**src/rtl/next_pc_unit.sv**
```systemverilog
// Next-PC sequencer: a four-state fetch/execute controller that registers the
// next program address, a one-cycle PC load strobe and a sticky halt flag.
module next_pc_unit #(
   parameter int unsigned MSB_ROM = 11,
   parameter int unsigned LSB     = 0
) (
   input  logic                   clock_i,
   input  logic                   reset_i,
   input  logic                   run_i,
   input  logic [MSB_ROM-1:LSB]   pc_i,
   input  logic [15:0]            instr_i,
   input  logic                   flags_update_i,
   input  logic                   z_i,
   input  logic                   n_i,
   output logic [MSB_ROM-1:LSB]   mux_o,
   output logic                   pc_en_o,
   output logic                   halted_o
);

   localparam int unsigned AW = MSB_ROM - LSB;

   localparam logic [4:0] OP_HLT = 5'b00000;
   localparam logic [4:0] OP_BEQ = 5'b01000;
   localparam logic [4:0] OP_BNE = 5'b01001;
   localparam logic [4:0] OP_BGT = 5'b01010;
   localparam logic [4:0] OP_BGE = 5'b01011;
   localparam logic [4:0] OP_BLT = 5'b01100;
   localparam logic [4:0] OP_BLE = 5'b01101;
   localparam logic [4:0] OP_JMP = 5'b01110;

   typedef enum logic [1:0] {
      IDLE  = 2'd0,
      FETCH = 2'd1,
      EXEC  = 2'd2,
      HALT  = 2'd3
   } state_t;

   state_t               state_q;
   state_t               state_d;
   logic                 z_q;
   logic                 n_q;
   logic                 z_d;
   logic                 n_d;
   logic [MSB_ROM-1:LSB] mux_d;
   logic                 pc_en_d;
   logic                 halted_d;
   logic [4:0]           opcode;
   logic [10:0]          operand;
   logic                 taken;

   assign opcode  = instr_i[15:11];
   assign operand = instr_i[10:0];

   // Branch resolution against the flags registered by an earlier instruction.
   always_comb begin
      taken = 1'b0;
      unique case (opcode)
         OP_JMP:  taken = 1'b1;
         OP_BEQ:  taken = z_q;
         OP_BNE:  taken = !z_q;
         OP_BGT:  taken = !z_q && !n_q;
         OP_BGE:  taken = !n_q;
         OP_BLT:  taken = n_q;
         OP_BLE:  taken = n_q || z_q;
         default: taken = 1'b0;
      endcase
   end

   // Next-state and next-output decode; every register holds unless overridden.
   always_comb begin
      state_d  = state_q;
      mux_d    = mux_o;
      pc_en_d  = 1'b0;
      halted_d = halted_o;
      z_d      = z_q;
      n_d      = n_q;

      unique case (state_q)
         IDLE: begin
            if (run_i) begin
               state_d = FETCH;
            end
         end
         FETCH: begin
            if (opcode == OP_HLT) begin
               state_d  = HALT;
               halted_d = 1'b1;
            end else begin
               state_d = EXEC;
               pc_en_d = 1'b1;
               if (taken) begin
                  mux_d = AW'(operand);
               end else begin
                  // Natural wrap at the address width; no carry out is kept.
                  mux_d = pc_i + AW'(1);
               end
            end
         end
         EXEC: begin
            if (flags_update_i) begin
               z_d = z_i;
               n_d = n_i;
            end
            state_d = run_i ? FETCH : IDLE;
         end
         HALT: begin
            state_d  = HALT;
            halted_d = 1'b1;
         end
         default: begin
            state_d = IDLE;
         end
      endcase
   end

   // State register.
   always_ff @(posedge clock_i or negedge reset_i) begin
      if (!reset_i) begin
         state_q <= IDLE;
      end else begin
         state_q <= state_d;
      end
   end

   // Output and flag registers; async reset also kills an in-flight PC load.
   always_ff @(posedge clock_i or negedge reset_i) begin
      if (!reset_i) begin
         mux_o    <= '0;
         pc_en_o  <= 1'b0;
         halted_o <= 1'b0;
         z_q      <= 1'b0;
         n_q      <= 1'b0;
      end else begin
         mux_o    <= mux_d;
         pc_en_o  <= pc_en_d;
         halted_o <= halted_d;
         z_q      <= z_d;
         n_q      <= n_d;
      end
   end

endmodule
```
**config.mk**
```make
export PLATFORM = ihp-sg13g2
export DESIGN_NAME = next_pc_unit
export DESIGN_NICKNAME = d
export VERILOG_FILES = /design/src/rtl/next_pc_unit.sv
export SDC_FILE = /design/constraint.sdc
export NUM_CORES = 1
export LEC_CHECK = 0
export BUFFER_PORTS_ARGS = -buffer_cell sg13g2_buf_4
export CAP_MARGIN = 20
export CORE_AREA = 20 20 83 86
export DETAILED_ROUTE_END_ITERATION = 6
export DIE_AREA = 0 0 103 106
export PLACE_DENSITY = 0.88
export SETUP_SLACK_MARGIN = 0.3
export SLEW_MARGIN = 20
export SYNTH_ARGS = -nofsm -noshare
export SYNTH_HDL_FRONTEND = slang
export SYNTH_SLANG_ARGS = --single-unit
```
**constraint.sdc**
```tcl
create_clock -name clock_i -period 2.1 [get_ports clock_i]
set_input_delay 0.105 -clock clock_i [delete_from_list [all_inputs] [get_ports clock_i]]
set_output_delay 0.105 -clock clock_i [all_outputs]
set_load 0.01 [all_outputs]
```
==> impl_summary.log, run 1 <==
[metrics] status: finished, final reports clean
[metrics] Layout area overhead: 37.1%
[metrics] sum of negative setup slack: 0 ns
[metrics] number of library cell types mapped by synthesis: 25
[metrics] number of setup violations in the final report: 0
[metrics] crit-path leading delay family: simple AND/OR/NAND/NOR gates
[metrics] Crit path required time: around 2.2 ns
[metrics] synthesized area per cell: roughly 15 um^2
[metrics] final count of hold timing violations: 0
[metrics] number of global-route vias before repair: between 1,000 and 1,500
[metrics] fraction of power consumed by sequential logic: 0.539
[metrics] Port Buffers: 45
[metrics] Crit Path Class: flop to flop
[metrics] post-route DRC violation count: 0
[metrics] static leakage power: 89.3 nW
[metrics] Worst Hold Depth: 3
[metrics] Min-Delay Startpoint: run_i
[metrics] relative slew slack: 0.888
[metrics] net switching share of the total power: 0.283
[metrics] Remaining Overflow, GRT: 0
[metrics] post-route insts no fill: between 150 and 200
[metrics] Pins Over Slew Limit: 0
[metrics] total number of nets in the final design: 215
[metrics] first-pass GRT wire length: about 7500 um
[metrics] data arrival time at the worst-slack endpoint: approximately 1.4 ns
[metrics] Die Footprint: 10,900 um^2
[metrics] most repeated cell in the gate-level netlist after synthesis: sg13g2_dfrbpq_1
[metrics] Seq cells post-synth: 17
[metrics] R2R Setup Slk: 0.80 ns
[metrics] CTS tree: done
[metrics] clk slew on worst S/H paths: about 0.060 ns
[metrics] placeable core area: around 3800 um^2
[metrics] internal power contribution: 0.925 mW
[metrics] placed insts: 175
[metrics] number of buffers between clock root and the deepest sink: 2
[metrics] worst reg-to-reg path cell count: 6
[metrics] share of the cycle needed by the critical path after routing: 0.618
[metrics] max-fanout violation count: 0
[metrics] area share of the leading cell type in the synthesized netlist: 0.434
[metrics] global routing usage on Metal3: 0.0843
[metrics] highest cell delay on the worst timing path: roughly 0.25 ns
[metrics] pin count of the biggest net entering global routing: 9
[metrics] unrepaired setup endpoints after global routing: no
[metrics] Metal2 usage: 0.187
[metrics] die span in x: 103 um
[metrics] reg2reg end: mux_o[10]$_DFFE_PN0P_
[metrics] initial detailed-routing violation count: 60
[metrics] antenna violation net count after detailed routing: 0
[metrics] biggest area consumer among synthesized cells: sg13g2_dfrbpq_1
[metrics] Most Crowded Layer GR: Metal2
[metrics] number of buffers and inverters on the critical path: 1
[metrics] power density over the cells: around 490 nW/um^2
[metrics] sum of net half-perimeters after detailed placement: about 3900 um
[metrics] portion of the post-synthesis area used by sequential elements: 0.434
[metrics] Cell Area, Synth: 1920 um^2
[metrics] shortest clock period the worst path allows after layout: about 1.3 ns
[metrics] setup ws final: about 0.8 ns
[metrics] die height: around 110 um
[metrics] number of buffers inserted by post-CTS setup repair: 0
[metrics] Avg WL per Cell: 25.9 um
[metrics] Final Routed Wirelength: 4730 um
[metrics] worst-path cell chain: nor2b_1, or4_1, nand4_1, buf_1, a21oi_1, o21ai_1
[metrics] num tapcells: 0
[metrics] clock root buffer master: sg13g2_buf_2
[metrics] total clock sinks: 17
[metrics] max-cap violations: 0
[metrics] Setup WS pre-CTS: approximately 0.84 ns
[metrics] mean number of vias per cell: between 5 and 6
[metrics] total number of placement rows: 16
[metrics] Final GP Congestion: ~0.52
[metrics] startpoint type of the worst setup path: flop
[metrics] GR Util All Layers: 0.0638
[metrics] nets in the synthesized netlist: about 160
[metrics] final core occ: 0.697
[metrics] kind of capture point of the worst setup path: flop
[metrics] Hold/Removal Path Class: input pin to flop
[metrics] fraction of final layout cells with drive strength greater than 1: 0.273
[metrics] most frequent cells after synthesis: sg13g2_dfrbpq_1 (17), sg13g2_o21ai_1 (16), sg13g2_nand2_1 (12), sg13g2_a22oi_1 (11)
[metrics] H-tree lvl count: 2
[metrics] first-pass detailed-route iteration total: 4
[metrics] Slowest-stage cell, CP: sg13g2_nand4_1
[metrics] highest ir drop seen on vdd: between 5000 and 6000 uV
[metrics] maximum achievable frequency: roughly 770 MHz
[metrics] effective utilization at floorplan: 0.509
[metrics] number of buffers created by CTS: 5
[metrics] Top FF cell, synth: sg13g2_dfrbpq_1
[metrics] worst min-delay path endpoint: state_q[0]$_DFFE_PN0P_
[metrics] slew at the pin with the worst max-slew slack: 0.280 ns
[metrics] count of antenna diodes in the layout: 0
[metrics] clock latency on the worst-skew pair: approximately 0.19 ns
[metrics] count of boundary I/O pins: 46
[metrics] clock share of power: 0.099
[metrics] initial antenna violation count: 0
[metrics] synthesized instance count: 129
[metrics] Yosys warning count: 1
[metrics] Critical R2R Launch: z_q$_DFFE_PN0P_
[metrics] via count: 1,089
[metrics] worst setup skew after layout: about 0.01 ns
[metrics] Gate power share: 0.362
[metrics] post-cts sizing count: 0
[metrics] Post-CTS Hold Fix Bufs: 0
[metrics] global-route Metal4 utilization: 0
[metrics] leading cell types by total area after synthesis: sg13g2_dfrbpq_1 (43%), sg13g2_o21ai_1 (7.6%), sg13g2_a22oi_1 (6.2%), sg13g2_nand3b_1 (5.3%), sg13g2_nand2_1 (4.5%)
[metrics] maximum fanout count along the critical path: 8
[metrics] reported net switching power: 0.365 mW
==> stage by stage <==
stage / instance area [um^2] / hold WS [ns] / power, mW
after global placement: 2570 / 0.209 / 1.15
after detailed placement: 2570 / 0.214 / 1.17
final: 2630 / 0.0900 / 1.29
after floorplan: 1920 / 0.202 / 0.935
after CTS: 2630 / 0.0870 / 1.30
after global routing: 2630 / 0.0755 / 1.37
==> state kept, by name, indices dropped and copies added, names as in the netlist <==
signal,count
halted_o,1
mux_o,11
n_q,1
pc_en_o,1
state_q,2
z_q,1
==> area by class of cell <==
type                       count  area [um^2]
fill                         191         1140
multi-input combinational     96          974
sequential                    17          833
timing repair buffer          54          719
clock buffer                   5         45.4
inverter                       8         43.5
clock inverter                 3         16.3
==> power groups by stage <==
stage | clock network (mW) | logic [mW] | registers, mW
final | 0.127 | 0.467 | 0.695
after global routing | 0.144 | 0.519 | 0.707
after CTS | 0.131 | 0.471 | 0.697
after detailed placement | 0 | 0.467 | 0.703
after global placement | 0 | 0.458 | 0.696
after floorplan | 0 | 0.227 | 0.708
==> how the worst max path moves through the flow <==
| stage | cells past startpoint | endpoint | startpoint | slack, ns |
|---|---|---|---|---|
| 6_report | 6 | mux_o[10]$_DFFE_PN0P_ | z_q$_DFFE_PN0P_ | 0.80 |
| 5_1_grt | 6 | mux_o[10]$_DFFE_PN0P_ | z_q$_DFFE_PN0P_ | 0.70 |
| 4_1_cts | 6 | mux_o[10]$_DFFE_PN0P_ | z_q$_DFFE_PN0P_ | 0.81 |
| 3_5_place_dp | 6 | mux_o[10]$_DFFE_PN0P_ | z_q$_DFFE_PN0P_ | 0.84 |
| 3_3_place_gp | 6 | mux_o[0]$_DFFE_PN0P_ | z_q$_DFFE_PN0P_ | 0.94 |
| 2_1_floorplan | 6 | mux_o[3]$_DFFE_PN0P_ | z_q$_DFFE_PN0P_ | 1.08 |
==> layer usage <==
metal   vias to the layer above  wire length (um)  share of wire
Metal5                        -                 0              0
Metal4                        0                49          0.010
Metal3                       13              1830           0.39
Metal2                      492              2860           0.60
Metal1                      584                 -              -
==> kinds of logic after synthesis <==
logic type             after synthesis  share of synthesized area
AO/OA/AOI/OAI                       37                      0.199
XOR/XNOR                             2                     0.0151
buffers and inverters               16                     0.0586
flip-flops                          17                      0.434
multiplexers                         2                     0.0189
AND/OR/NAND/NOR                     55                      0.274
==> worst register-to-register path: cells and delay by family, from the launching register on <==
| kind | cells | stage delay [ns] |
|---|---|---|
| and+or+nand+nor | 3 | 0.52 |
| DFF | 1 | 0.23 |
| AOI/OAI and AO/OA | 2 | 0.22 |
| buffers and inverters | 1 | 0.20 |
==> cell usage in the layout (no fill, tap or decap) <==
master / instances
sg13g2_or2_1: 2
sg13g2_nand3_1: 4
sg13g2_nand2b_1: 5
sg13g2_or4_1: 1
sg13g2_nand4_1: 3
sg13g2_buf_2: 5
sg13g2_buf_1: 9
sg13g2_nand3b_1: 8
sg13g2_buf_4: 45
sg13g2_and4_1: 3
sg13g2_o21ai_1: 16
sg13g2_nand2_1: 12
sg13g2_a221oi_1: 3
sg13g2_a22oi_1: 11
sg13g2_a21oi_1: 4
sg13g2_and2_1: 2
sg13g2_nor2_1: 6
sg13g2_xnor2_1: 2
sg13g2_a21o_1: 3
sg13g2_dfrbpq_1: 17
sg13g2_and3_1: 1
sg13g2_inv_1: 11
sg13g2_nor3_1: 1
sg13g2_mux2_1: 2
sg13g2_nor2b_1: 7
Power figures use the tool's default switching activity.
==> run 2: changes to the inputs <==
Clock period 2.1 ns to 1.3 ns, I/O delays scaled along.
==> impl_summary.log, run 2 (synthesis gave the netlist of run 1 again) <==
[metrics] status: finished, final reports clean
[metrics] total clock sinks: 17 (unchanged)
[metrics] shortest clock period the worst path allows after layout: 1.13 ns (-0.165 ns)
[metrics] kind of capture point of the worst setup path: flop
[metrics] maximum fanout count along the critical path: 7 (-1)
[metrics] static leakage power: 89.2 nW (-0.14%)
[metrics] worst-path cell chain: nor2b_2, or4_1, nand4_1, buf_2, buf_8, a22oi_1, o21ai_1
[metrics] worst min-delay path endpoint: state_q[0]$_DFFE_PN0P_
[metrics] flip-flop count of the largest register after layout: 11 (unchanged)
[metrics] clock latency on the worst-skew pair: 0.19 ns (about the same)
[metrics] worst reg-to-reg path cell count: 7 (+1)
[metrics] reg2reg end: mux_o[8]$_DFFE_PN0P_
[metrics] Avg WL per Cell: 26.8 um (+3.7%)
[metrics] Metal2 wire length: 2830 um (-0.98%)
[metrics] mean number of vias per cell: 6.15 (+3.3%)
[metrics] initial antenna violation count: 0 (unchanged)
[metrics] area of combinational cells with multiple inputs: 991 um^2 (+1.7%)
[metrics] power density over the cells: 805 nW/um^2 (+64%)
[metrics] maximum achievable frequency: 883 MHz (+15%)
[metrics] count of fill cells added during filler insertion: 182 (-4.7%)
[metrics] GR Util All Layers: 0.0650 (+0.00125)
[metrics] Min-Delay Startpoint: run_i
[metrics] die height: 106 um (unchanged)
[metrics] share of the cycle needed by the critical path after routing: 0.871 (+0.253)
[metrics] die span in x: 103 um (unchanged)
[metrics] length of routed Metal3 wiring: 2000 um (+9.3%)
[metrics] net switching share of the total power: 0.285 (+0.00197)
[metrics] post-route insts no fill: 185 (+1.1%)
[metrics] Layout area overhead: 39.9%
[metrics] setup ws final: 0.167 ns (-0.635 ns)
[metrics] highest cell delay on the worst timing path: 0.23 ns (-0.02 ns)
[metrics] startpoint type of the worst setup path: flop
[metrics] number of setup violations in the final report: 0 (unchanged)
[metrics] Setup WS pre-CTS: 0.150 ns (-0.691 ns)
[metrics] internal power contribution: 1.55 mW (+67%)
[metrics] Hold/Removal Path Class: input pin to flop
[metrics] effective utilization at floorplan: 0.509 (unchanged)
[metrics] number of buffers created by CTS: 5 (unchanged)
[metrics] data arrival time at the worst-slack endpoint: 1.20 ns (-0.16 ns)
[metrics] via count: 1,137 (+4.4%)
[metrics] H-tree lvl count: 2 (unchanged)
[metrics] register with the highest flop count: mux_o
[metrics] Post-CTS Hold Fix Bufs: 0 (unchanged)
[metrics] reported net switching power: 0.616 mW (+69%)
[metrics] sum of net half-perimeters after detailed placement: 4070 um (+4.5%)
[metrics] Remaining Overflow, GRT: 0 (unchanged)
[metrics] worst setup skew after layout: 0.00702 ns (-0.00272 ns)
[metrics] Final Routed Wirelength: 4960 um (+4.8%)
[metrics] placed insts: 176 (+0.57%)
[metrics] Port Buffers: 45 (unchanged)
[metrics] clock root buffer master: sg13g2_buf_2
[metrics] Pins Over Slew Limit: 0 (unchanged)
[metrics] fraction of final layout cells with drive strength greater than 1: 0.319 (+0.0457)
[metrics] CTS tree: done
[metrics] num tapcells: 0 (unchanged)
[metrics] slew at the pin with the worst max-slew slack: 0.218 ns (-0.0614 ns)
[metrics] total number of placement rows: 16 (unchanged)
[metrics] pin count of the biggest net entering global routing: 9 (unchanged)
[metrics] first-pass GRT wire length: 7680 um (+2.4%)
[metrics] R2R Setup Slk: 0.17 ns (-0.63 ns)
[metrics] Metal4 Wirelength: 133 um (+170%)
[metrics] area of all sequential standard cells: 836 um^2 (+0.44%)
[metrics] max-fanout violation count: 0 (unchanged)
[metrics] Critical R2R Launch: z_q$_DFFE_PN0P_
[metrics] Slowest-stage cell, CP: sg13g2_or4_1
[metrics] clock share of power: 0.095 (-0.004)
[metrics] number of buffers and inverters on the critical path: 2 (+1)
[metrics] commonest cells after routing, fill and taps aside: sg13g2_buf_4 (45), sg13g2_o21ai_1 (16), sg13g2_dfrbpq_1 (15), sg13g2_nand2_1 (12)
[metrics] tightest hold margin: 0.0455 ns (-0.0445 ns)
[metrics] placeable core area: 3770 um^2 (unchanged)
[metrics] final core occ: 0.712 (+0.0144)
[metrics] post-route DRC violation count: 0 (unchanged)
[metrics] sum of negative setup slack: 0 ns (unchanged)
[metrics] fraction of power consumed by sequential logic: 0.520 (-0.019)
[metrics] Die Footprint: 10,900 um^2 (unchanged)
[metrics] relative slew slack: 0.913 (+0.0245)
[metrics] Gate power share: 0.384 (+0.022)
[metrics] count of boundary I/O pins: 46 (unchanged)
[metrics] number of buffers between clock root and the deepest sink: 2 (unchanged)
[metrics] max-cap violations: 0 (unchanged)
[metrics] crit-path leading delay family: simple AND/OR/NAND/NOR gates
[metrics] unrepaired setup endpoints after global routing: yes
[metrics] count of antenna diodes in the layout: 0 (unchanged)
[metrics] clk slew on worst S/H paths: 0.06 ns (about the same)
[metrics] initial detailed-routing violation count: 140 (+130%)
[metrics] final count of hold timing violations: 0 (unchanged)
[metrics] antenna violation net count after detailed routing: 0 (unchanged)
[metrics] Final GP Congestion: 0.519 (-0.35%)
[metrics] total number of nets in the final design: 217 (+0.93%)
[metrics] Crit Path Class: flop to flop
[metrics] Worst Hold Depth: 3 (unchanged)
[metrics] Regs by FF count: mux_o: 11 flops, state_q: 2 flops
[metrics] first-pass detailed-route iteration total: 4 (unchanged)
[metrics] number of global-route vias before repair: 1,144 (+1.5%)
[metrics] Crit path required time: 1.36 ns (-0.81 ns)
[metrics] most common cell after layout, fill and taps aside: sg13g2_buf_4
[metrics] highest ir drop seen on vdd: 5280 uV (-11%)
[run 2: how the worst max path moves through the flow]
| stage | start | end | slack, ns | cells after the start |
|---|---|---|---|---|
| 2_1_floorplan | z_q$_DFFE_PN0P_ | mux_o[3]$_DFFE_PN0P_ | 0.31 | 6 |
| 3_3_place_gp | z_q$_DFFE_PN0P_ | mux_o[6]$_DFFE_PN0P_ | 0.21 | 7 |
| 3_5_place_dp | z_q$_DFFE_PN0P_ | mux_o[7]$_DFFE_PN0P_ | 0.15 | 7 |
| 4_1_cts | z_q$_DFFE_PN0P_ | mux_o[9]$_DFFE_PN0P_ | 0.23 | 6 |
| 5_1_grt | z_q$_DFFE_PN0P_ | mux_o[8]$_DFFE_PN0P_ | 0.12 | 7 |
| 6_report | z_q$_DFFE_PN0P_ | mux_o[8]$_DFFE_PN0P_ | 0.17 | 7 |
[run 2: repair_timing]
| action | CTS | global route |
|---|---|---|
| resized for setup | 7 | 1 |
| setup buffers | 0 | 1 |
| pin swaps | 7 | 10 |
| setup endpoints to repair | 11 | 11 |
| cloned | 0 | 0 |
[run 2: power groups by stage]
stage | Sequential (mW) | Combinational, mW | Clock [mW]
after floorplan | 1.15 | 0.371 | 0
after global placement | 1.13 | 0.748 | 0
after detailed placement | 1.13 | 0.775 | 0
after CTS | 1.13 | 0.822 | 0.210
after global routing | 1.15 | 0.912 | 0.230
final | 1.12 | 0.832 | 0.206
[run 2: metrics by stage]
stage	power [mW]	area, um^2
2_1_floorplan	1.52	1930
3_3_place_gp	1.87	2580
3_5_place_dp	1.91	2580
4_1_cts	2.16	2680
5_1_grt	2.29	2690
6_report	2.16	2690
[run 2: routing by layer]
metal	global-route usage	part of all wire	vias up
Metal1	-	-	586
Metal2	0.190	0.57	524
Metal3	0.0862	0.40	27
Metal4	0	0.027	0
Metal5	0	0	-
[run 2: area by class of cell]
class                           count  area share
Sequential cell                    17       0.311
Inverter                            8      0.0162
Clock inverter                      3     0.00608
Timing Repair Buffer               56       0.280
Multi-Input combinational cell     96       0.369
Clock buffer                        5      0.0169
[run 2: worst register-to-register path, stage delays in order (launching register included)]
cell	delay, ns
sg13g2_dfrbpq_2	0.21
sg13g2_nor2b_2	0.09
sg13g2_or4_1	0.23
sg13g2_nand4_1	0.07
sg13g2_buf_2	0.13
sg13g2_buf_8	0.10
sg13g2_a22oi_1	0.08
sg13g2_o21ai_1	0.09
==> run 3: changes to the inputs <==
Settings changed: BUFFER_PORTS_ARGS -buffer_cell sg13g2_buf_4 to unset, CTS_BUF_LIST set to sg13g2_buf_4, CTS_CLUSTER_DIAMETER set to 50, DONT_BUFFER_PORTS set to 1, PLACE_DENSITY 0.88 to 0.74.
==> impl_summary.log, run 3 (synthesis gave the netlist of run 1 again) <==
[metrics] status: finished, final reports clean
[metrics] shortest clock period the worst path allows after layout: 1.10 ns (-0.0345 ns)
[metrics] Regs by FF count: mux_o: 11 flops, state_q: 2 flops
[metrics] die height: 106 um (unchanged)
[metrics] die span in x: 103 um (unchanged)
[metrics] setup ws final: 0.202 ns (+0.0345 ns)
[metrics] post-route insts no fill: 147 (-21%)
[metrics] Critical R2R Launch: z_q$_DFFE_PN0P_
[metrics] highest ir drop seen on vdd: 10,700 uV (+100%)
[metrics] kind of capture point of the worst setup path: flop
[metrics] Most Frequent Cell on Critical Path: sg13g2_a22oi_1
[metrics] power density over the cells: 927 nW/um^2 (+15%)
[metrics] total clock sinks: 17 (unchanged)
[metrics] num tapcells: 0 (unchanged)
[metrics] sum of net half-perimeters after detailed placement: 3420 um (-16%)
[metrics] Hold/Removal Path Class: input pin to flop
[metrics] Slowest-stage cell, CP: sg13g2_dfrbpq_2
[metrics] total power after layout: 2.00 mW (-7.3%)
[metrics] Pins Over Slew Limit: 0 (unchanged)
[metrics] Final Routed Wirelength: 4320 um (-13%)
[metrics] initial antenna violation count: 0 (unchanged)
[metrics] Crit Path Class: flop to flop
[metrics] maximum fanout count along the critical path: 5 (-2)
[metrics] Crit path required time: 1.36 ns (about the same)
[metrics] max-fanout violation count: 0 (unchanged)
[metrics] clk slew on worst S/H paths: 0.04 ns (-0.02 ns)
[metrics] total number of nets in the final design: 179 (-18%)
[metrics] worst-path cell chain: nor2b_2, a22oi_1, nand4_1, buf_2, buf_8, a22oi_1, o21ai_1
[metrics] via count: 989 (-13%)
[metrics] data arrival time at the worst-slack endpoint: 1.16 ns (-0.04 ns)
[metrics] Final GP Congestion: 0.532 (+2.5%)
[metrics] number of setup violations in the final report: 0 (unchanged)
[metrics] startpoint type of the worst setup path: flop
[metrics] max-cap violations: 0 (unchanged)
[metrics] placeable core area: 3770 um^2 (unchanged)
[metrics] most common cell after layout, fill and taps aside: sg13g2_o21ai_1
[metrics] pin count of the biggest net entering global routing: 18 (+9)
[metrics] clock latency on the worst-skew pair: 0.19 ns (about the same)
[metrics] Remaining Overflow, GRT: 0 (unchanged)
[metrics] flip-flop count of the largest register after layout: 11 (unchanged)
[metrics] dpl cell area: 1910 um^2 (-26%)
[metrics] maximum achievable frequency: 911 MHz (+3.1%)
[metrics] mean number of vias per cell: 6.73 (+9.5%)
[metrics] final core occ: 0.573 (-0.139)
[metrics] count of antenna diodes in the layout: 0 (unchanged)
[metrics] post-route standard cell area excluding fillers: 2160 um^2 (-20%)
[metrics] count of boundary I/O pins: 46 (unchanged)
[metrics] placed insts: 128 (-27%)
[metrics] Worst Hold Depth: 1 (-2)
[metrics] slew at the pin with the worst max-slew slack: 0.227 ns (+0.00893 ns)
[metrics] register with the highest flop count: mux_o
[metrics] initial detailed-routing violation count: 82 (-41%)
[metrics] crit-path leading delay family: compound AO/OA/AOI/OAI gates
[metrics] commonest cells after routing, fill and taps aside: sg13g2_o21ai_1 (16), sg13g2_dfrbpq_1 (15), sg13g2_nand2_1 (12)
[metrics] CTS tree: done
[metrics] fraction of final layout cells with drive strength greater than 1: 0.0952 (-0.224)
[metrics] post-route DRC violation count: 0 (unchanged)
[metrics] sum of negative setup slack: 0 ns (unchanged)
[metrics] R2R Setup Slk: 0.20 ns (+0.03 ns)
[metrics] first-pass detailed-route iteration total: 4 (unchanged)
[metrics] number of buffers and inverters on the critical path: 2 (unchanged)
[metrics] H-tree lvl count: 2 (unchanged)
[metrics] worst reg-to-reg path cell count: 7 (unchanged)
[metrics] Die Footprint: 10,900 um^2 (unchanged)
[metrics] relative slew slack: 0.909 (-0.00356)
[metrics] Port Buffers: 0 (-100%)
[metrics] GR Util All Layers: 0.0572 (-0.00780)
[metrics] effective utilization at floorplan: 0.509 (unchanged)
[metrics] Setup WS pre-CTS: 0.137 ns (-0.0137 ns)
[metrics] Layout area overhead: 12.6%
[metrics] worst min-delay path endpoint: z_q$_DFFE_PN0P_
[metrics] total number of placement rows: 16 (unchanged)
[metrics] Min-Delay Startpoint: z_i
[metrics] number of buffers created by CTS: 5 (unchanged)
[metrics] final count of hold timing violations: 0 (unchanged)
[metrics] clock root buffer master: sg13g2_buf_4
[metrics] number of buffers between clock root and the deepest sink: 2 (unchanged)
[metrics] antenna violation net count after detailed routing: 0 (unchanged)
[metrics] static leakage power: 111 nW (+25%)
[metrics] highest cell delay on the worst timing path: 0.21 ns (-0.02 ns)
[metrics] Avg WL per Cell: 29.4 um (+9.5%)
[metrics] worst setup skew after layout: 0.00453 ns (-0.00250 ns)
[metrics] count of fill cells added during filler insertion: 217 (+19%)
[metrics] first-pass GRT wire length: 6570 um (-15%)
[metrics] unrepaired setup endpoints after global routing: yes
[metrics] share of the cycle needed by the critical path after routing: 0.845 (-0.0265)
[metrics] reg2reg end: mux_o[2]$_DFFE_PN0P_
[metrics] tightest hold margin: 0.0127 ns (-0.0328 ns)
[metrics] number of global-route vias before repair: 996 (-13%)
-- run 3: worst max path at each step --
stage                     from  depth (start not counted)              endpoint
2_1_floorplan  z_q$_DFFE_PN0P_                          6  mux_o[3]$_DFFE_PN0P_
3_3_place_gp   n_q$_DFFE_PN0P_                          7  mux_o[8]$_DFFE_PN0P_
3_5_place_dp   n_q$_DFFE_PN0P_                          7  mux_o[8]$_DFFE_PN0P_
4_1_cts        z_q$_DFFE_PN0P_                          7  mux_o[2]$_DFFE_PN0P_
5_1_grt        z_q$_DFFE_PN0P_                          7  mux_o[2]$_DFFE_PN0P_
6_report       z_q$_DFFE_PN0P_                          7  mux_o[2]$_DFFE_PN0P_
-- run 3: power by group --
part,internal [mW],switching [mW]
Sequential,1.04,0.149
Clock,0.148,0.130
Combinational,0.257,0.279
Total,1.45,0.559
-- run 3: final cells by class --
| class | count | area (um^2) | area share |
|---|---|---|---|
| clock buffer | 5 | 72.6 | 0.0336 |
| inverter | 8 | 43.5 | 0.0202 |
| clock inverter | 3 | 16.3 | 0.00756 |
| sequential | 17 | 836 | 0.387 |
| multi-input combinational | 96 | 991 | 0.458 |
| timing repair buffer | 18 | 201 | 0.0932 |
-- run 3: routing by layer --
layer | vias to the layer above | wire length (um) | global-route usage
Metal1 | 509 | - | -
Metal2 | 455 | 2150 | 0.143
Metal3 | 25 | 2010 | 0.0932
Metal4 | 0 | 163 | 0
Metal5 | - | 0 | 0
-- run 3: repair_timing --
item	CTS	global route
cloned	0	0
pin swaps	9	9
hold buffers	4	0
setup buffers	3	2
endpoints found under the setup margin	11	11
hold endpoints to repair	20	0
gates resized for setup	8	0
